## src/rtl/pwm_dds_voice.sv

```systemverilog
// pwm_dds_voice: DDS phase accumulator feeding a waveform lookup whose sample
// is rescaled to a programmable PWM period and emitted on a single-bit pin.
// Period length and duty are only ever updated on the period boundary, so a
// mid-period change to i_top or to the waveform never produces a short or
// glitched period.
module pwm_dds_voice #(
  parameter int PHASE_WIDTH  = 32,
  parameter int SAMPLE_WIDTH = 8
) (
  input  logic                    i_clk,
  input  logic                    i_rst,
  input  logic [PHASE_WIDTH-1:0]  i_phase_delta,
  input  logic [SAMPLE_WIDTH-1:0] i_top,
  input  logic                    i_top_valid,
  input  logic [1:0]              i_wave_sel,
  output logic                    o_pwm,
  output logic [SAMPLE_WIDTH-1:0] o_sample,
  output logic                    o_period_start
);

  localparam int PROD_WIDTH = 2 * SAMPLE_WIDTH;

  logic [PHASE_WIDTH-1:0]  r_phase;
  logic [SAMPLE_WIDTH-1:0] r_cnt;
  logic [SAMPLE_WIDTH-1:0] r_top;
  logic [SAMPLE_WIDTH-1:0] r_top_pend;
  logic                    r_pend;
  logic [SAMPLE_WIDTH-1:0] r_duty;

  logic [SAMPLE_WIDTH-1:0] p;
  logic [SAMPLE_WIDTH-1:0] raw;
  logic                    boundary;
  logic [SAMPLE_WIDTH-1:0] next_top;
  logic [SAMPLE_WIDTH:0]   top_plus;
  logic [PROD_WIDTH-1:0]   product;
  logic [SAMPLE_WIDTH-1:0] duty_scaled;
  logic [SAMPLE_WIDTH-1:0] cnt_nxt;
  logic [SAMPLE_WIDTH-1:0] duty_nxt;

  assign p = r_phase[PHASE_WIDTH-1 -: SAMPLE_WIDTH];

  // Waveform lookup from the accumulator top byte; a zero delta forces silence.
  always_comb begin
    raw = '0;
    if (i_phase_delta != '0) begin
      case (i_wave_sel)
        2'b00:   raw = p[SAMPLE_WIDTH-1] ? '1 : '0;
        2'b01:   raw = p;
        2'b10:   raw = p[SAMPLE_WIDTH-1] ? ~{p[SAMPLE_WIDTH-2:0], 1'b0}
                                         :  {p[SAMPLE_WIDTH-2:0], 1'b0};
        default: raw = '0;
      endcase
    end
  end

  // Boundary decisions: period reload, top selection and duty rescaling.
  // A valid top arriving on the boundary cycle itself wins over the shadow.
  always_comb begin
    boundary    = (r_cnt == r_top);
    next_top    = i_top_valid ? i_top : (r_pend ? r_top_pend : r_top);
    top_plus    = {1'b0, next_top} + (SAMPLE_WIDTH + 1)'(1);
    product     = {{SAMPLE_WIDTH{1'b0}}, raw} * {{(SAMPLE_WIDTH-1){1'b0}}, top_plus};
    duty_scaled = SAMPLE_WIDTH'(product >> SAMPLE_WIDTH);
    cnt_nxt     = boundary ? '0 : r_cnt + SAMPLE_WIDTH'(1);
    duty_nxt    = boundary ? duty_scaled : r_duty;
  end

  // Phase accumulator; wraps modulo 2^PHASE_WIDTH, zero delta parks it at 0.
  always_ff @(posedge i_clk) begin
    if (i_rst) begin
      r_phase <= '0;
    end else if (i_phase_delta == '0) begin
      r_phase <= '0;
    end else begin
      r_phase <= r_phase + i_phase_delta;
    end
  end

  // Top shadow register: last valid before the boundary is the one applied.
  always_ff @(posedge i_clk) begin
    if (i_rst) begin
      r_top_pend <= '0;
      r_pend     <= 1'b0;
    end else if (boundary) begin
      r_pend     <= 1'b0;
    end else if (i_top_valid) begin
      r_top_pend <= i_top;
      r_pend     <= 1'b1;
    end
  end

  // PWM period counter plus per-period latched top, duty and sample.
  always_ff @(posedge i_clk) begin
    if (i_rst) begin
      r_cnt          <= '0;
      r_top          <= '1;
      r_duty         <= '0;
      o_sample       <= '0;
      o_period_start <= 1'b0;
    end else begin
      r_cnt          <= cnt_nxt;
      r_duty         <= duty_nxt;
      o_period_start <= boundary;
      if (boundary) begin
        r_top    <= next_top;
        o_sample <= raw;
      end
    end
  end

  // Output pin registered from next-state values so it always equals cnt < duty.
  always_ff @(posedge i_clk) begin
    if (i_rst) begin
      o_pwm <= 1'b0;
    end else begin
      o_pwm <= (cnt_nxt < duty_nxt);
    end
  end

endmodule

```

## config.mk

```make
export PLATFORM = asap7
export DESIGN_NAME = pwm_dds_voice
export DESIGN_NICKNAME = d
export VERILOG_FILES = /design/src/rtl/pwm_dds_voice.sv
export SDC_FILE = /design/constraint.sdc
export NUM_CORES = 1
export LEC_CHECK = 0
export BUFFER_PORTS_ARGS = -buffer_cell BUFx4_ASAP7_75t_R
export CELL_PAD_IN_SITES_DETAIL_PLACEMENT = 2
export CELL_PAD_IN_SITES_GLOBAL_PLACEMENT = 2
export CORE_AREA = 1 1 18.5 18.7
export CORNER = BC
export CTS_CLUSTER_DIAMETER = 20
export CTS_CLUSTER_SIZE = 28
export DETAILED_ROUTE_END_ITERATION = 8
export DIE_AREA = 0 0 19.5 19.7
export PLACE_DENSITY_LB_ADDON = 0.12
export SYNTH_ARGS = -nofsm -noshare
export SYNTH_HDL_FRONTEND = slang
export SYNTH_SLANG_ARGS = --single-unit
```

## constraint.sdc

```tcl
# times in ps, capacitances in fF
create_clock -name i_clk -period 640 [get_ports i_clk]
set_input_delay 0 -clock i_clk [delete_from_list [all_inputs] [get_ports i_clk]]
set_output_delay 0 -clock i_clk [all_outputs]
set_load 10 [all_outputs]
```

## asap7_excerpts/config.mk

```make
# Some lines of asap7/config.mk
# The design's config.mk overrides what is set with ?=.
export DONT_USE_CELLS          = *x1p*_ASAP7* *xp*_ASAP7*
export DONT_USE_CELLS          += SDF* ICG*
export IO_PLACER_H             ?= M4
export IO_PLACER_V             ?= M5
export MIN_ROUTING_LAYER       ?= M2
export MIN_CLK_ROUTING_LAYER   ?= M4
export MAX_ROUTING_LAYER       ?= M7
```

## asap7_excerpts/tech.lef

```lef
# Some lines of asap7/lef/asap7_tech_1x_201209.lef
LAYER M2
  TYPE ROUTING ;
  DIRECTION HORIZONTAL ;
  WIDTH 0.018 ;
  PITCH 0.045 0.036 ;
END M2
LAYER M3
  TYPE ROUTING ;
  DIRECTION VERTICAL ;
  PITCH 0.036 ;
  WIDTH 0.018 ;
END M3
LAYER M4
  TYPE ROUTING ;
  DIRECTION HORIZONTAL ;
  PITCH 0.048 ;
  WIDTH 0.024 ;
END M4
LAYER M5
  TYPE ROUTING ;
  DIRECTION VERTICAL ;
  PITCH 0.048 ;
  WIDTH 0.024 ;
END M5
LAYER M6
  TYPE ROUTING ;
  DIRECTION HORIZONTAL ;
  PITCH 0.064 ;
  WIDTH 0.032 ;
END M6
LAYER M7
  TYPE ROUTING ;
  DIRECTION VERTICAL ;
  PITCH 0.064 ;
  WIDTH 0.032 ;
  TYPE ROUTING ;
  DIRECTION VERTICAL ;
END M7
# Some lines of asap7/lef/asap7sc7p5t_28_R_1x_220121a.lef
SITE asap7sc7p5t
  CLASS CORE ;
  SIZE 0.054 BY 0.270 ;
END asap7sc7p5t
```

## asap7_excerpts/setRC.tcl

```tcl
# Some lines of asap7/setRC.tcl
# Resistance in kohm and capacitance in fF, per um of wire. Final timing uses extracted values instead.
set_layer_rc -layer M2 -resistance 4.62311E-02 -capacitance 1.84542E-01
set_layer_rc -layer M3 -resistance 3.63251E-02 -capacitance 1.53955E-01
set_layer_rc -layer M4 -resistance 2.03083E-02 -capacitance 1.89434E-01
set_layer_rc -layer M5 -resistance 1.93005E-02 -capacitance 1.71593E-01
set_layer_rc -layer M6 -resistance 1.18619E-02 -capacitance 1.76146E-01
set_layer_rc -layer M7 -resistance 1.25311E-02 -capacitance 1.47030E-01
set_wire_rc -signal -resistance 3.23151E-02 -capacitance 1.73323E-01
set_wire_rc -clock -resistance 5.13971E-02 -capacitance 1.44549E-01
```

## asap7_excerpts/cells.lib

```liberty
/* Parts of the Liberty data used for synthesis and timing (excerpt, values as in the source). It
   holds, for a selection of cell families, the type with the most instances after synthesis of the
   first run. It also covers part of the worst setup path after synthesis of the first run. Some of
   that path's arcs have their delay table, in full. Of an arc's conditions, only those that set its
   delay on the path are kept. The other tables are samples, cut to their first index points. All
   files have the units and conditions of the first. Other cells, attributes and tables are omitted.
   */
/* asap7/lib/NLDM/asap7sc7p5t_AO_RVT_FF_nldm_211120.lib.gz */
library (asap7sc7p5t_AO_RVT_FF_nldm_211120) {
  delay_model : table_lookup;
  capacitive_load_unit (1,ff);
  leakage_power_unit : "1pW";
  time_unit : "1ps";
  voltage_unit : "1V";
  input_threshold_pct_fall : 50;
  input_threshold_pct_rise : 50;
  nom_temperature : 0;
  nom_voltage : 0.77;
  output_threshold_pct_fall : 50;
  output_threshold_pct_rise : 50;
  slew_lower_threshold_pct_fall : 10;
  slew_lower_threshold_pct_rise : 10;
  slew_upper_threshold_pct_fall : 90;
  slew_upper_threshold_pct_rise : 90;
  operating_conditions (PVT_0P77V_0C) {
    process : 1;
    temperature : 0;
    voltage : 0.77;
  }
  lu_table_template (delay_template_7x7_x1) {
    variable_1 : input_net_transition;
    variable_2 : total_output_net_capacitance;
  }
  cell (AO21x1_ASAP7_75t_R) {
    area : 0.08748;
    pin (Y) {
      direction : output;
      function : "(A1 * A2) + (B)";
      timing () {
        related_pin : "B";
        timing_sense : positive_unate;
        timing_type : combinational;
        when : "(!A1 * A2)";
        cell_fall (delay_template_7x7_x1) {
          index_1 ("5, 10, 20, 40, 80, 160, 320");
          index_2 ("0.72, 1.44, 2.88, 5.76, 11.52, 23.04, 46.08");
          values ( \
            "14.9859, 17.1689, 20.9613, 27.8794, 41.2786, 67.9014, 121.083", \
            "16.1007, 18.2854, 22.0666, 28.9953, 42.4014, 69.0261, 122.209", \
            "18.1893, 20.3957, 24.1997, 31.1317, 44.5267, 71.1549, 124.335", \
            "21.4145, 23.7052, 27.5874, 34.5734, 48.0512, 74.688, 127.859", \
            "26.231, 28.6314, 32.6428, 39.769, 53.2913, 80.0352, 133.199", \
            "33.7709, 36.3984, 40.5847, 47.8101, 61.3779, 88.0961, 141.433", \
            "45.2899, 48.1824, 52.787, 60.49, 74.245, 101.124, 154.347" \
          );
        }
      }
    }
    pin (A1) {
      direction : input;
      capacitance : 0.620008;
    }
    pin (A2) {
      direction : input;
      capacitance : 0.634173;
    }
    pin (B) {
      direction : input;
      capacitance : 0.634463;
    }
  }
}
/* asap7/lib/NLDM/asap7sc7p5t_INVBUF_RVT_FF_nldm_220122.lib.gz */
library (asap7sc7p5t_INVBUF_RVT_FF_nldm_211120) {
  lu_table_template (delay_template_7x7_x1) {
    variable_1 : input_net_transition;
    variable_2 : total_output_net_capacitance;
  }
  cell (BUFx6f_ASAP7_75t_R) {
    area : 0.1458;
    pin (Y) {
      direction : output;
      function : "A";
      timing () {
        related_pin : "A";
        timing_sense : positive_unate;
        timing_type : combinational;
        cell_fall (delay_template_7x7_x1) {
          index_1 ("5, 10, 20, 40, 80, 160, 320");
          index_2 ("2.88, 5.76, 11.52, 23.04, 46.08, 92.16, 184.32");
          values ( \
            "11.6621, 13.293, 16.0337, 20.8956, 30.1405, 48.369, 84.7359", \
            "13.3651, 14.9841, 17.745, 22.5971, 31.841, 50.0699, 86.4332", \
            "16.4406, 18.0847, 20.795, 25.6444, 34.9128, 53.1437, 89.5148", \
            "20.8547, 22.59, 25.426, 30.38, 39.6808, 57.9089, 94.2168", \
            "27.0463, 28.9333, 31.9833, 37.1106, 46.4456, 64.7215, 101.006", \
            "35.7222, 37.8226, 41.1084, 46.4533, 55.8543, 74.0139, 110.301", \
            "48.2373, 50.5824, 54.2681, 60.1279, 69.7688, 87.9994, 124.265" \
          );
        }
      }
    }
    pin (A) {
      direction : input;
      capacitance : 1.33316;
    }
  }
  cell (INVx1_ASAP7_75t_R) {
    area : 0.04374;
    leakage_power () {
      value : 32.6162;
    }
    pin (Y) {
      direction : output;
      function : "!A";
    }
    pin (A) {
      direction : input;
      capacitance : 0.683716;
    }
  }
}
/* asap7/lib/NLDM/asap7sc7p5t_SIMPLE_RVT_FF_nldm_211120.lib.gz */
library (asap7sc7p5t_SIMPLE_RVT_FF_nldm_250407) {
  lu_table_template (delay_template_7x7) {
    variable_1 : input_net_transition;
    variable_2 : total_output_net_capacitance;
  }
  power_lut_template (power_template_7x7) {
    variable_1 : input_transition_time;
    variable_2 : total_output_net_capacitance;
  }
  cell (AND2x2_ASAP7_75t_R) {
    area : 0.08748;
    cell_leakage_power : 91.3895;
    leakage_power () {
      value : 91.3895;
    }
    pin (Y) {
      direction : output;
      function : "(A * B)";
      timing () {
        related_pin : "A";
        timing_sense : positive_unate;
        timing_type : combinational;
        cell_fall (delay_template_7x7) {
          index_1 ("5, 10, 20, 40, 80, 160, 320");
          index_2 ("1.44, 2.88, 5.76, 11.52, 23.04, 46.08, 92.16");
          values ( \
            "14.7889, 17.0451, 20.8803, 27.86, 41.3652, 68.1907, 121.715", \
            "16.4898, 18.7461, 22.5859, 29.5735, 43.0813, 69.8785, 123.438", \
            "19.8157, 22.0731, 25.917, 32.9184, 46.4411, 73.2667, 126.787", \
            "25.0816, 27.4386, 31.3662, 38.4146, 51.9648, 78.7589, 132.277", \
            "32.54, 35.0937, 39.1746, 46.3279, 59.9448, 86.7175, 140.217", \
            "43.3031, 46.1448, 50.5439, 57.8752, 71.442, 98.2539, 151.8", \
            "59.4116, 62.6412, 67.507, 75.2738, 89.032, 115.719, 169.205" \
          );
        }
      }
      internal_power () {
        related_pin : "B";
        rise_power (power_template_7x7) {
          index_1 ("5, 10, 20");
          index_2 ("1.44, 2.88");
          values ( \
            "0.577474, 0.596758", \
            "0.568742, 0.585598", \
            "0.557753, 0.568179" \
          );
        }
      }
    }
    pin (A) {
      direction : input;
      capacitance : 0.565527;
    }
    pin (B) {
      direction : input;
      capacitance : 0.577011;
    }
  }
  cell (NAND2x1_ASAP7_75t_R) {
    area : 0.08748;
    cell_leakage_power : 73.0228;
    leakage_power () {
      value : 73.0228;
    }
    pin (Y) {
      direction : output;
      function : "(!A) + (!B)";
      internal_power () {
        related_pin : "B";
        rise_power (power_template_7x7) {
          index_1 ("5, 10");
          index_2 ("0.72, 1.44");
          values ( \
            "0.258992, 0.283162", \
            "0.236216, 0.257186" \
          );
        }
      }
    }
    pin (A) {
      direction : input;
      capacitance : 1.07898;
    }
    pin (B) {
      direction : input;
      capacitance : 1.08055;
    }
  }
}
```

Word-level counts from Yosys, hierarchy flattened:

Cells that the tools add are included.

* $add $sub $neg: 3
* $mul: 1
* order comparisons: 1
* equal/unequal tests: 3
* mux-type cells: 8
* bitwise gates (word level): 2
* reduce and logical (&&, ||, !) cells: 6

Operator list (count)
* 8-bit two-way mux: 7
* 32-bit adder: 1
* 32-bit zero test: 1
* 32-bit nonzero test: 1
* 8-bit one-hot mux with 3 select lines: 1
* 8-bit by 9-bit multiplier with 16-bit output: 1
* 8-bit by 1-bit adder with 9-bit output (second input constant): 1
* 8-bit by 1-bit adder with 8-bit output (second input constant): 1
* 8-bit == test: 1
* 8-bit less-than comparator: 1
* 8-bit inverter: 1
* 2-bit OR reduction: 2
* 2-bit by 1-bit == test with 1-bit output (second input constant): 1
* 2-bit == test (second input constant): 1
* 2-bit zero test: 1
* 2-bit AND reduction: 1
* 1-bit inverter: 1

* register bits after elaboration: 75
* bits of input ports: 45
* output and inout port bits: 10

Longest topological paths before layout:

Gate-level depths: netlist of the first run.

* depth in word-level cells: 7
* gate-level depth with buffers: 29
* mapped depth without buffers: 27

Worst setup path before layout of the first run:

OpenSTA, ideal clock, no wires.

* kind: reg2reg
* start point: reg r_pend
* end point: reg o_pwm
* arrival: 636.5 ps
* setup slack: -5.6 ps
* stages on the path, launching flop included: 30
* buffers on the path: 2
* cell sequence: DFFHQNx1 -> BUFx4f -> INVx2 -> AO21x1 -> OA21x2 -> BUFx6f -> OR3x1 -> OAI21x1 -> AND2x2 -> AND2x2 -> FAx1 -> INVx1 -> FAx1 -> INVx1 -> FAx1 -> INVx1 -> FAx1 -> OR2x2 -> AND2x2 -> AO21x1 -> MAJx2 -> MAJx2 -> OA22x2 -> OA31x2 -> XNOR2x2 -> AO21x1 -> OR2x2 -> AO31x2 -> AOI221x1 -> OR3x1

* longest elaborated chain between the ends: 6

RTL lines
* from (decl): line 27 `logic r_pend;`
* from (signal assigned): line 83 `r_pend <= 1'b0;`
* from (signal assigned): line 85 `r_pend <= 1'b0;`
* from (signal assigned): line 88 `r_pend <= 1'b1;`
* 8-bit two-way mux (2 in a row): line 60 `next_top = i_top_valid ? i_top : (r_pend ? r_top_pend : r_top);`
* 8-bit by 1-bit adder with 9-bit output: line 61 `top_plus = {1'b0, next_top} + (SAMPLE_WIDTH + 1)'(1);`
* 8-bit by 9-bit multiplier with 16-bit output: line 62 `product = {{SAMPLE_WIDTH{1'b0}}, raw} * {{(SAMPLE_WIDTH-1){1'b0}}, top_plus};`
* 8-bit two-way mux: line 65 `duty_nxt = boundary ? duty_scaled : r_duty;`
* 8-bit less-than comparator: line 116 `o_pwm <= (cnt_nxt < duty_nxt);`
* to (signal assigned): line 116
* to (decl): line 16 `output logic o_pwm,`

No other way between the ends.
A chain may end at the register's enable or synchronous reset.

Worst setup path in the final report of the first run:

Ends and elaborated chain as after synthesis.

The excerpt's cells in the synthesized netlist of the first run:

Cells by type
* AND2x2: count 110, area of all instances 9.623 sq um
* INVx1: count 102, area of all instances 4.461 sq um
* NAND2x1: count 82, area of all instances 7.173 sq um
* AO21x1: count 60, area of all instances 5.249 sq um
* BUFx6f: count 4, area of all instances 0.583 sq um
* types not in the excerpt (38): count 565, area of all instances 84.054 sq um
* total: count 923, area of all instances 111.143 sq um

Worst setup path after synthesis of the first run, arc by arc:

OpenSTA, ideal clock, no wires.

* kind: reg2reg
* launch clock arrival: 0.0 ps

Arcs
* DFFHQNx1: arc CLK->QN, edges rise->rise, input transition 0.0 ps, load capacitance 1.09 fF, cell delay 33.9 ps
* BUFx4f: arc A->Y, edges rise->rise, input transition 15.1 ps, load capacitance 5.85 fF, cell delay 17.6 ps
* INVx2: arc A->Y, edges rise->fall, input transition 12.1 ps, load capacitance 6.92 fF, cell delay 13.1 ps
* AO21x1: arc A1->Y, edges fall->fall, input transition 19.0 ps, load capacitance 1.73 fF, cell delay 21.3 ps
* OA21x2: arc A2->Y, edges fall->fall, input transition 12.1 ps, load capacitance 1.33 fF, cell delay 18.7 ps
* BUFx6f: arc A->Y, edges fall->fall, input transition 8.0 ps, load capacitance 5.75 fF, cell delay 14.3 ps
* OR3x1: arc A->Y, edges fall->fall, input transition 8.3 ps, load capacitance 2.22 fF, cell delay 23.7 ps
* OAI21x1: arc A1->Y, edges fall->rise, input transition 15.9 ps, load capacitance 0.58 fF, cell delay 10.2 ps
* AND2x2: arc B->Y, edges rise->rise, input transition 12.2 ps, load capacitance 6.60 fF, cell delay 24.6 ps
* AND2x2: arc B->Y, edges rise->rise, input transition 23.4 ps, load capacitance 2.24 fF, cell delay 20.7 ps
* FAx1: arc B->SN, edges rise->fall, input transition 11.1 ps, load capacitance 0.68 fF, cell delay 27.2 ps
* INVx1: arc A->Y, edges fall->rise, input transition 19.4 ps, load capacitance 1.65 fF, cell delay 12.0 ps
* [6 not listed]
* AND2x2: arc A->Y, edges fall->fall, input transition 9.9 ps, load capacitance 1.77 fF, cell delay 17.0 ps
* AO21x1: arc B->Y, edges fall->fall, input transition 8.1 ps, load capacitance 1.08 fF, cell delay 16.8 ps
* MAJx2: arc C->Y, edges fall->fall, input transition 10.2 ps, load capacitance 1.63 fF, cell delay 21.2 ps
* MAJx2: arc C->Y, edges fall->fall, input transition 10.5 ps, load capacitance 1.16 fF, cell delay 20.5 ps
* OA22x2: arc B2->Y, edges fall->fall, input transition 8.8 ps, load capacitance 0.55 fF, cell delay 18.3 ps
* OA31x2: arc B1->Y, edges fall->fall, input transition 6.5 ps, load capacitance 1.53 fF, cell delay 19.6 ps
* XNOR2x2: arc B->Y, edges fall->rise, input transition 9.9 ps, load capacitance 0.63 fF, cell delay 20.4 ps
* AO21x1: arc A2->Y, edges rise->rise, input transition 6.6 ps, load capacitance 2.30 fF, cell delay 17.5 ps
* OR2x2: arc B->Y, edges rise->rise, input transition 17.0 ps, load capacitance 1.22 fF, cell delay 16.6 ps
* AO31x2: arc A1->Y, edges rise->rise, input transition 7.4 ps, load capacitance 0.96 fF, cell delay 15.2 ps
* AOI221x1: arc B1->Y, edges rise->fall, input transition 8.4 ps, load capacitance 0.61 fF, cell delay 10.7 ps
* OR3x1: arc B->Y, edges fall->fall, input transition 21.4 ps, load capacitance 0.62 fF, cell delay 22.4 ps

* arrival: 636.5 ps
* data required time: 630.9 ps
* setup slack: -5.6 ps

==> results.toml, run 1 <==
[status]
status = "finished clean"

[global_routing]
grtUsageTotal = 0.08566
overflow = 0
grt_pass1_vias = 8096
grt_pass1_wl_mm = 4.189
grt_max_degree = 33

[synthesis]
yosysSeqAreaShare = 0.1968
syn_area_per_cell_um2 = 0.1204
yosys_warnings = 1
yosys_register_bits = 75
synth_xor_area_frac = 0.1532
yosysUniqueCellTypes = 43
synthSimpleGateAreaFrac = 0.2685
synth-compound-area-share = 0.2184
synth_comb_area_leader = "simple AND/OR/NAND/NOR gates"
ys_async_sr_fraction = 0
synth_top_flop_cell = "DFFHQNx1"
synth_area_leaders = "DFFHQNx1 (20%), XNOR2x2 (10%), AND2x2 (8.7%), NAND2x1 (6.5%), FAx1 (5.9%)"
syn_inst = 923
yosys.area.top_type = "DFFHQNx1"
netlist.area_leader.share = 0.1968
synth_fp_nets = 1000
synth_area_um2 = 111.1
synth_fa_ha_area_frac = 0.09537

[final_layout]
final_common_cell = "AND2x2"
drive_gt1_frac = 0.5066
area_growth_pct = 15.70
fillers = 2003
diodes = 0
seq_area_um2 = 21.88
final_area_um2 = 128.6
final_cell_mix = "AND2x2 (106), INVx1 (101), NAND2x1 (80)"
nNetsFinal = 1126
multi_input_area_um2 = 82.29

[clocking]
cts_buffers = 9
cts_num_sinks = 75
clkTransAtPathRegs_ps = 25
cts_tree = "built"
clk_latency_ps = 53
cts_max_path_buffers = 2
htreeDepth = 3
cts_root_buf = "BUFx4"

[die]
initial_core_util = 0.3631
die_x_um = 19.50
core_um2 = 306.1
dieArea_um2 = 384.2
die_h_um = 19.70
io_pins = 55
rows = 65

[hold_path]
worstHoldEndpoint = "r_phase[27]$_SDFF_PP0_"
min-delay-start = "i_phase_delta[27]"
holdPathStages = 4
hold_class = "in2reg"

[critical_path]
r2r-start = "r_pend$_SDFFE_PP0P_"
critPathCaptureType = "flop"
critPathArrivalTime_ps = 670
rrSetupSlack_ps = 20
crit_slowest_cell = "DFFHQNx2"
start_kind = "flop"
crit_fanout = 6
ff2ff_path_depth = 24
max_stage_delay_ps = 56
reg2reg_to = "o_pwm$_SDFF_PP0_"
path_class = "reg2reg"
cp.required_ps = 691
path_common_cell = "FAx1"
cp_cell_sequence = "AND2x2 > AO211x2 > AO22x2 > OR3x1 > XOR2x2 > BUFx3 > NAND2x1 > FAx1 > FAx1 > INVx1 > FAx1 > INVx1 > FAx1 > XOR2x2 > AND5x2 > INVx2 > OR3x1 > OA31x2 > XNOR2x2 > AO21x1 > OR2x2 > AO31x2 > AOI221x1 > OR3x1"

[sta]
fmax_mhz = 1614
worstMarginPinSlew_ps = 168.8
period_share = 0.9681
setup_tns_ps = 0
slew_headroom = 0.4727
setup_viol = 0
hold_violations = 0
skew_ps = 6.166
drv_slew = 0
period_needed_ps = 619.6

[placed_design]
port_buffers = 54
place_congestion = 0.5449
post_dp_cell_area_um2 = 119.9
dpl.hpwl_mm = 2.106

[detailed_routing]
wl_m3_mm = 1.473
dr.max_layer_used = "M5"
wirelength_mm = 2.696
m2Wirelength_mm = 1.079
wl_per_cell_um = 2.277
m4_length_um = 102
vias_per_cell = 6.867
ant_nets = 0
first_iter_violations = 147
drc = 0
vias = 8130
firstDrtPassIters = 4

[pwr]
power.leakage_nw = 93.80
p_per_area_mw_per_mm2 = 13640
vdd_drop_max_mv = 4.212

[run]
cap_violations = 0
-- cells by family (layout without fill, tap and decap cells) --
kind of cell,count (synthesis),in the layout
fa+ha+maj,63,63
flops,75,75
xor+xnor,106,106
buf+inv,139,270
compound gates,207,207
simple gates,333,333
-- state kept, by name, indices dropped and copies added (netlist names) --
signal / cells
o_pwm: 1
r_top_pend: 8
r_phase: 32
r_cnt: 8
r_top: 8
r_duty: 8
o_period_start: 1
r_pend: 1
o_sample: 8
-- worst max path at each step --
stage	startpoint	to	slack, ps	depth (start not counted)
2_1_floorplan	r_pend$_SDFFE_PP0P_	o_pwm$_SDFF_PP0_	-3	28
6_report	r_pend$_SDFFE_PP0P_	o_pwm$_SDFF_PP0_	20	24
3_3_place_gp	r_pend$_SDFFE_PP0P_	o_pwm$_SDFF_PP0_	2	25
4_1_cts	r_pend$_SDFFE_PP0P_	o_pwm$_SDFF_PP0_	2	25
3_5_place_dp	r_pend$_SDFFE_PP0P_	o_pwm$_SDFF_PP0_	-7	25
5_1_grt	r_pend$_SDFFE_PP0P_	o_pwm$_SDFF_PP0_	-1	25
-- layer usage --
metal | vias to the layer above | track usage
M3 | 193 | 0.1991
M5 | 0 | 0.01537
M2 | 4625 | 0.1772
M7 | - | 0
M1 | 3276 | -
M6 | 0 | 0
M4 | 36 | 0.01780
-- power breakdown --
part	switching, mW	internal, mW	total (mW)
Combinational	0.615	0.712	1.33
Sequential	0.0355	0.237	0.272
Clock	0.0898	0.0661	0.156
Total	0.740	1.01	1.75
-- through the flow --
step | hold WS, ps | power (mW) | util | cells | setup WS, ps
finish | 3.250 | 1.754 | 0.4201 | 1184 | 20.39
detailed placement | 27.33 | 1.567 | 0.3916 | 1098 | -6.736
floorplan | 11.08 | 1.395 | - | 923 | -3.202
global placement | 27.52 | 1.561 | 0.3916 | 1098 | 1.568
global route | -0.04444 | 1.828 | 0.4201 | 1184 | -1.012
CTS | 0.2450 | 1.732 | 0.4134 | 1167 | 1.552
-- cell type report --
type	instances	share of cell area
inverter	105	0.03639
clock buffer	10	0.01054
timing repair buffer	149	0.1024
multi-input combinational	709	0.6399
sequential	75	0.1702
clock inverter	6	0.01111
tap	130	0.02948
-- synthesized netlist by cell type, types with 3 or more instances --
master      n
AOI211x1    5
OA211x2    39
DFFHQNx1   75
OR2x2      24
AOI21x1    11
XOR2x2     34
NAND2x1    82
FAx1       32
AO31x2      5
BUFx3       4
BUFx2      25
OA31x2      4
OR5x1       3
OAI21x1    13
OR4x1      16
AO21x1     60
XNOR2x2    70
MAJx2      31
AO22x1      6
NOR2x1     40
AND3x1     23
OR3x1      21
AO221x1     8
INVx1     102
OA21x2     35
AND4x1     10
AO32x1      8
OA22x2      4
BUFx6f      4
AND2x2    110
AO211x2     3
-- critical path, delay by kind of cell (launching register included) --
| family | cells | cell delay, ps |
|---|---|---|
| adders and majority gates | 4 | 159 |
| xor gates and xnor gates | 3 | 90 |
| DFF | 1 | 56 |
| buffers and inverters | 4 | 53 |
| AOI/OAI and AO/OA | 6 | 107 |
| and+or+nand+nor | 7 | 148 |
-- timing repair --
item | CTS | global route
resized for setup | 1 | 11
pin swaps | 1 | 35
hold buffers | 53 | 0
setup endpoints to repair | 1 | 1
setup buffers | 0 | 17
hold endpoints to repair | 40 | 0
gates cloned | 0 | 0
Power figures use the tool's default switching activity.
==> run 2: changes to the inputs <==
--- a/config.mk
+++ b/config.mk
@@ -10,6 +10,7 @@
 export CELL_PAD_IN_SITES_GLOBAL_PLACEMENT = 2
 export CORE_AREA = 1 1 18.5 18.7
 export CORNER = BC
+export CTS_BUF_LIST = BUFx4_ASAP7_75t_R BUFx8_ASAP7_75t_R
 export CTS_CLUSTER_DIAMETER = 20
 export CTS_CLUSTER_SIZE = 28
 export DETAILED_ROUTE_END_ITERATION = 8
==> results.toml, run 2 (synthesized netlist as in run 1, its figures left out) <==
[status]
status = "finished clean"

[placed_design]
dpl.hpwl_mm = 2.106
place_congestion = 0.5449
dpl_worst_slack_ps = -6.736
port_buffers = 54

[final_layout]
final_cell_mix = "AND2x2 (106), INVx1 (101), NAND2x1 (80)"
drive_gt1_frac = 0.5066
nNetsFinal = 1126
fillers = 2007
diodes = 0
largest_reg_flops = 32
final_common_cell = "AND2x2"
top_register = "r_phase"
area_growth_pct = 15.39

[die]
core_um2 = 306.1
die_x_um = 19.50
io_pins = 55
rows = 65
dieArea_um2 = 384.2
die_h_um = 19.70
initial_core_util = 0.3631

[pwr]
power.leakage_nw = 93.41
vdd_drop_max_mv = 4.212
p_per_area_mw_per_mm2 = 13520

[global_routing]
grt_pass1_wl_mm = 4.194
grtUsageTotal = 0.08566
grt_pass1_vias = 8084
overflow = 0
grt_max_degree = 33

[detailed_routing]
m4_length_um = 100
drc = 0
vias_per_cell = 6.866
ant_nets = 0
wl_m3_mm = 1.467
firstDrtPassIters = 3
vias = 8129
first_iter_violations = 175
m2Wirelength_mm = 1.080
wl_per_cell_um = 2.273
wirelength_mm = 2.691

[critical_path]
reg2reg_to = "o_pwm$_SDFF_PP0_"
critPathArrivalTime_ps = 670
rrSetupSlack_ps = 21
start_kind = "flop"
cp_cell_sequence = "AND2x2 > AO211x2 > AO22x2 > OR3x1 > XOR2x2 > BUFx3 > NAND2x1 > FAx1 > FAx1 > INVx1 > FAx1 > INVx1 > FAx1 > XOR2x2 > AND5x2 > INVx2 > OR3x1 > OA31x2 > XNOR2x2 > AO21x1 > OR2x2 > AO31x2 > AOI221x1 > OR3x1"
path_class = "reg2reg"
path_common_cell = "FAx1"
critPathCaptureType = "flop"
crit_slowest_cell = "DFFHQNx2"
crit_buf_inv = 4
cpLargestDelayFamily = "adder cells"
cp.required_ps = 691
max_stage_delay_ps = 56
ff2ff_path_depth = 24
cp.depth = 24
r2r-start = "r_pend$_SDFFE_PP0P_"
crit_fanout = 6

[sta]
worstMarginPinSlew_ps = 168.8
drv_slew = 0
skew_ps = 6.065
setup_slack_ps = 20.85
slew_headroom = 0.4725
setup_tns_ps = 0
period_needed_ps = 619.1
setup_viol = 0
hold_violations = 0
period_share = 0.9674
fmax_mhz = 1615

[clocking]
clkTransAtPathRegs_ps = 25
cts_buffers = 9
cts_tree = "built"
cts_max_path_buffers = 2
htreeDepth = 3
cts_num_sinks = 75
cts_root_buf = "BUFx4"
clk_latency_ps = 53

[hold_path]
hold_class = "in2reg"
holdPathStages = 4
worstHoldEndpoint = "r_phase[13]$_SDFF_PP0_"
min-delay-start = "i_phase_delta[13]"

[run]
cap_violations = 0
[run 2: cell types whose count changed in the layout (fill, tap and decap cells not counted), sizes merged]
| cell | delta |
|---|---|
| BUF | -1 |
| INV | +1 |
[run 2: layer usage]
metal,global-route usage,part of all wire
M2,0.1777,0.40
M3,0.1987,0.55
M4,0.01780,0.037
M5,0.01537,0.016
M6,0,0
M7,0,0
[run 2: worst max-delay path by stage]
stage | slack [ps] | end | startpoint
after detailed placement | -7 | o_pwm$_SDFF_PP0_ | r_pend$_SDFFE_PP0P_
after floorplan | -3 | o_pwm$_SDFF_PP0_ | r_pend$_SDFFE_PP0P_
after global placement | 2 | o_pwm$_SDFF_PP0_ | r_pend$_SDFFE_PP0P_
after CTS | 2 | o_pwm$_SDFF_PP0_ | r_pend$_SDFFE_PP0P_
after global routing | -1 | o_pwm$_SDFF_PP0_ | r_pend$_SDFFE_PP0P_
final | 21 | o_pwm$_SDFF_PP0_ | r_pend$_SDFFE_PP0P_
[run 2: area by class of cell]
class / instances / area (µm²) / area share
Multi-Input combinational cell: 709 / 82.29 / 0.6417
Sequential cell: 75 / 21.88 / 0.1706
Clock inverter: 7 / 1.516 / 0.01182
Tap cell: 130 / 3.791 / 0.02956
Inverter: 105 / 4.680 / 0.03649
Timing Repair Buffer: 149 / 13.17 / 0.1027
Clock buffer: 9 / 0.9185 / 0.007162
[run 2: what timing repair did]
action                                 4_1_cts  5_1_grt
pin swaps                                    1       35
gates resized for setup                      1       11
endpoints found under the hold margin       40        0
setup endpoints to repair                    1        1
hold buffers                                53        0
setup buffers                                0       17
[run 2: metrics by stage]
stage	instance area [µm²]	hold WS [ps]	power, mW	std cells	util
after global routing	128.2	-0.04444	1.808	1184	0.4190
after CTS	126.2	0.2450	1.712	1167	0.4122
after detailed placement	119.9	27.33	1.567	1098	0.3916
after global placement	119.9	27.52	1.561	1098	0.3916
final	128.2	3.606	1.734	1184	0.4190
after floorplan	111.2	11.08	1.395	923	-
[run 2: worst register-to-register path, stage delays in order (launching register included)]
cell and delay, ps:
DFFHQNx2 56, AND2x2 21, AO211x2 20, AO22x2 24
OR3x1 25, XOR2x2 33, BUFx3 16, NAND2x1 8
FAx1 43, FAx1 38, INVx1 16, FAx1 34
INVx1 15, FAx1 44, XOR2x2 37, AND5x2 31
INVx2 7, OR3x1 23, OA31x2 19, XNOR2x2 21
AO21x1 18, OR2x2 18, AO31x2 15, AOI221x1 11
OR3x1 24
[run 2: power by group]
group	switching, mW	internal [mW]	leakage (nW)	total, mW
clock network	0.0894	0.0464	1.48	0.136
registers	0.0354	0.237	11.8	0.272
logic	0.614	0.712	80.1	1.33
==> run 3: changes to the inputs <==
--- a/config.mk
+++ b/config.mk
@@ -8,13 +8,13 @@
 export BUFFER_PORTS_ARGS = -buffer_cell BUFx4_ASAP7_75t_R
 export CELL_PAD_IN_SITES_DETAIL_PLACEMENT = 2
 export CELL_PAD_IN_SITES_GLOBAL_PLACEMENT = 2
-export CORE_AREA = 1 1 18.5 18.7
+export CORE_AREA = 1 1 20.5 16.9
 export CORNER = BC
 export CTS_BUF_LIST = BUFx4_ASAP7_75t_R BUFx8_ASAP7_75t_R
 export CTS_CLUSTER_DIAMETER = 20
 export CTS_CLUSTER_SIZE = 28
 export DETAILED_ROUTE_END_ITERATION = 8
-export DIE_AREA = 0 0 19.5 19.7
+export DIE_AREA = 0 0 21.5 17.9
 export PLACE_DENSITY_LB_ADDON = 0.12
 export SYNTH_ARGS = -nofsm -noshare
 export SYNTH_HDL_FRONTEND = slang
==> results.toml, run 3 (synthesized netlist as in run 1, its figures left out) <==
[pwr]
power.leakage_nw = 94.36
p_per_area_mw_per_mm2 = 13690
vdd_drop_max_mv = 5.341
p_total_mw = 1.760

[global_routing]
grtUsageTotal = 0.08639
grt_max_degree = 33
grt_pass1_wl_mm = 4.223
overflow = 0
grt_pass1_vias = 8087

[hold_path]
holdPathStages = 5
min-delay-start = "i_rst"
hold_class = "in2reg"
worstHoldEndpoint = "o_pwm$_SDFF_PP0_"

[die]
initial_core_util = 0.3651
io_pins = 55
die_h_um = 17.90
rows = 58
die_x_um = 21.50
dieArea_um2 = 384.9
core_um2 = 304.4

[final_layout]
layoutNonFillerInstCount = 1183
largest_reg_flops = 32
area_growth_pct = 15.72
fillers = 2018
utilization = 0.4225
nNetsFinal = 1139
final_area_um2 = 128.6
final_common_cell = "AND2x2"
drive_gt1_frac = 0.5127
final_cell_mix = "AND2x2 (109), INVx1 (102), NAND2x1 (79)"
top_register = "r_phase"
diodes = 0

[detailed_routing]
vias_per_cell = 7.116
vias = 8418
ant_nets = 0
wl_per_cell_um = 2.299
firstDrtPassIters = 4
first_iter_violations = 157
drc = 0
wirelength_mm = 2.720

[sta]
drv_slew = 0
worstMarginPinSlew_ps = 174.5
setup_viol = 0
slew_headroom = 0.4546
hold_violations = 0
skew_ps = 5.301
period_share = 0.9648
period_needed_ps = 617.5
fmax_mhz = 1619

[critical_path]
reg2reg_to = "o_pwm$_SDFF_PP0_"
critPathCaptureType = "flop"
critPathArrivalTime_ps = 670
start_kind = "flop"
cp.required_ps = 693
r2r-start = "r_pend$_SDFFE_PP0P_"
path_class = "reg2reg"
critPathLaunch = "r_pend$_SDFFE_PP0P_"
ff2ff_path_depth = 24
crit_fanout = 6
rrSetupSlack_ps = 23

[run]
cap_violations = 0

[placed_design]
place_congestion = 0.5604
post_dp_cell_area_um2 = 121.0
port_buffers = 54
dp.cells = 1099
dpl.hpwl_mm = 2.147

[clocking]
cts_tree = "built"
cts_buffers = 9
clk_latency_ps = 52
cts_num_sinks = 75
cts_root_buf = "BUFx4"
cts_max_path_buffers = 2
clkTransAtPathRegs_ps = 26
htreeDepth = 3

[status]
status = "finished clean"
-- run 3: worst max-delay path by stage --
stage                            end
floorplan           o_pwm$_SDFF_PP0_
global placement    o_pwm$_SDFF_PP0_
detailed placement  o_pwm$_SDFF_PP0_
CTS                 o_pwm$_SDFF_PP0_
global route        o_pwm$_SDFF_PP0_
finish              o_pwm$_SDFF_PP0_
-- run 3: area by class of cell --
cell class,count,area (µm²),share of cell area
Tap cell,116,3.383,0.02630
Clock inverter,7,1.283,0.009976
Timing Repair Buffer,162,14.46,0.1125
Clock buffer,9,0.9185,0.007142
Inverter,105,4.666,0.03628
Multi-Input combinational cell,709,82.01,0.6377
Sequential cell,75,21.88,0.1702
-- run 3: critical path: stages (launching register included) --
cell      delay (ps)
DFFHQNx2          56
BUFx6f            19
AND2x2            14
AO21x1            15
OA21x2            21
OR5x1             38
XOR2x2            29
NAND2x1           10
FAx1              43
FAx1              36
INVx1             15
FAx1              37
INVx1             13
FAx1              51
XOR2x2            34
AND5x1            27
INVx1              9
OR3x1             23
OA31x2            21
XNOR2x2           22
AO21x2            16
OR2x2             15
AO31x2            15
AOI221x1          12
OR3x1             27
-- run 3: power by group --
group	total, mW	internal (mW)	switching (mW)
logic	1.36	0.735	0.621
clock network	0.134	0.0460	0.0880
registers	0.270	0.237	0.0339
-- run 3: layer usage --
metal / GRT usage / vias to the layer above / wire length (µm)
M1: - / 3302 / -
M2: 0.2430 / 4832 / 1385
M3: 0.1501 / 233 / 1165
M4: 0.01497 / 51 / 116
M5: 0.01560 / 0 / 52
M6: 0 / 0 / 0
M7: 0 / - / 0
-- run 3: what timing repair did --
item / CTS / global route
setup endpoints to repair: 0 / 1
setup buffers: 0 / 12
gates resized for setup: 0 / 9
hold buffers: 56 / 0
hold endpoints to repair: 41 / 0
-- run 3: stage by stage --
step	worst slack (ps)	hold slack (ps)	TNS [ps]
after detailed placement	-3.097	27.34	-3.097
after global routing	-1.544	0.6985	-1.544
after floorplan	-3.202	11.08	-3.202
after global placement	4.835	28.10	0
final	22.52	1.557	0
after CTS	0.2666	0.2369	0
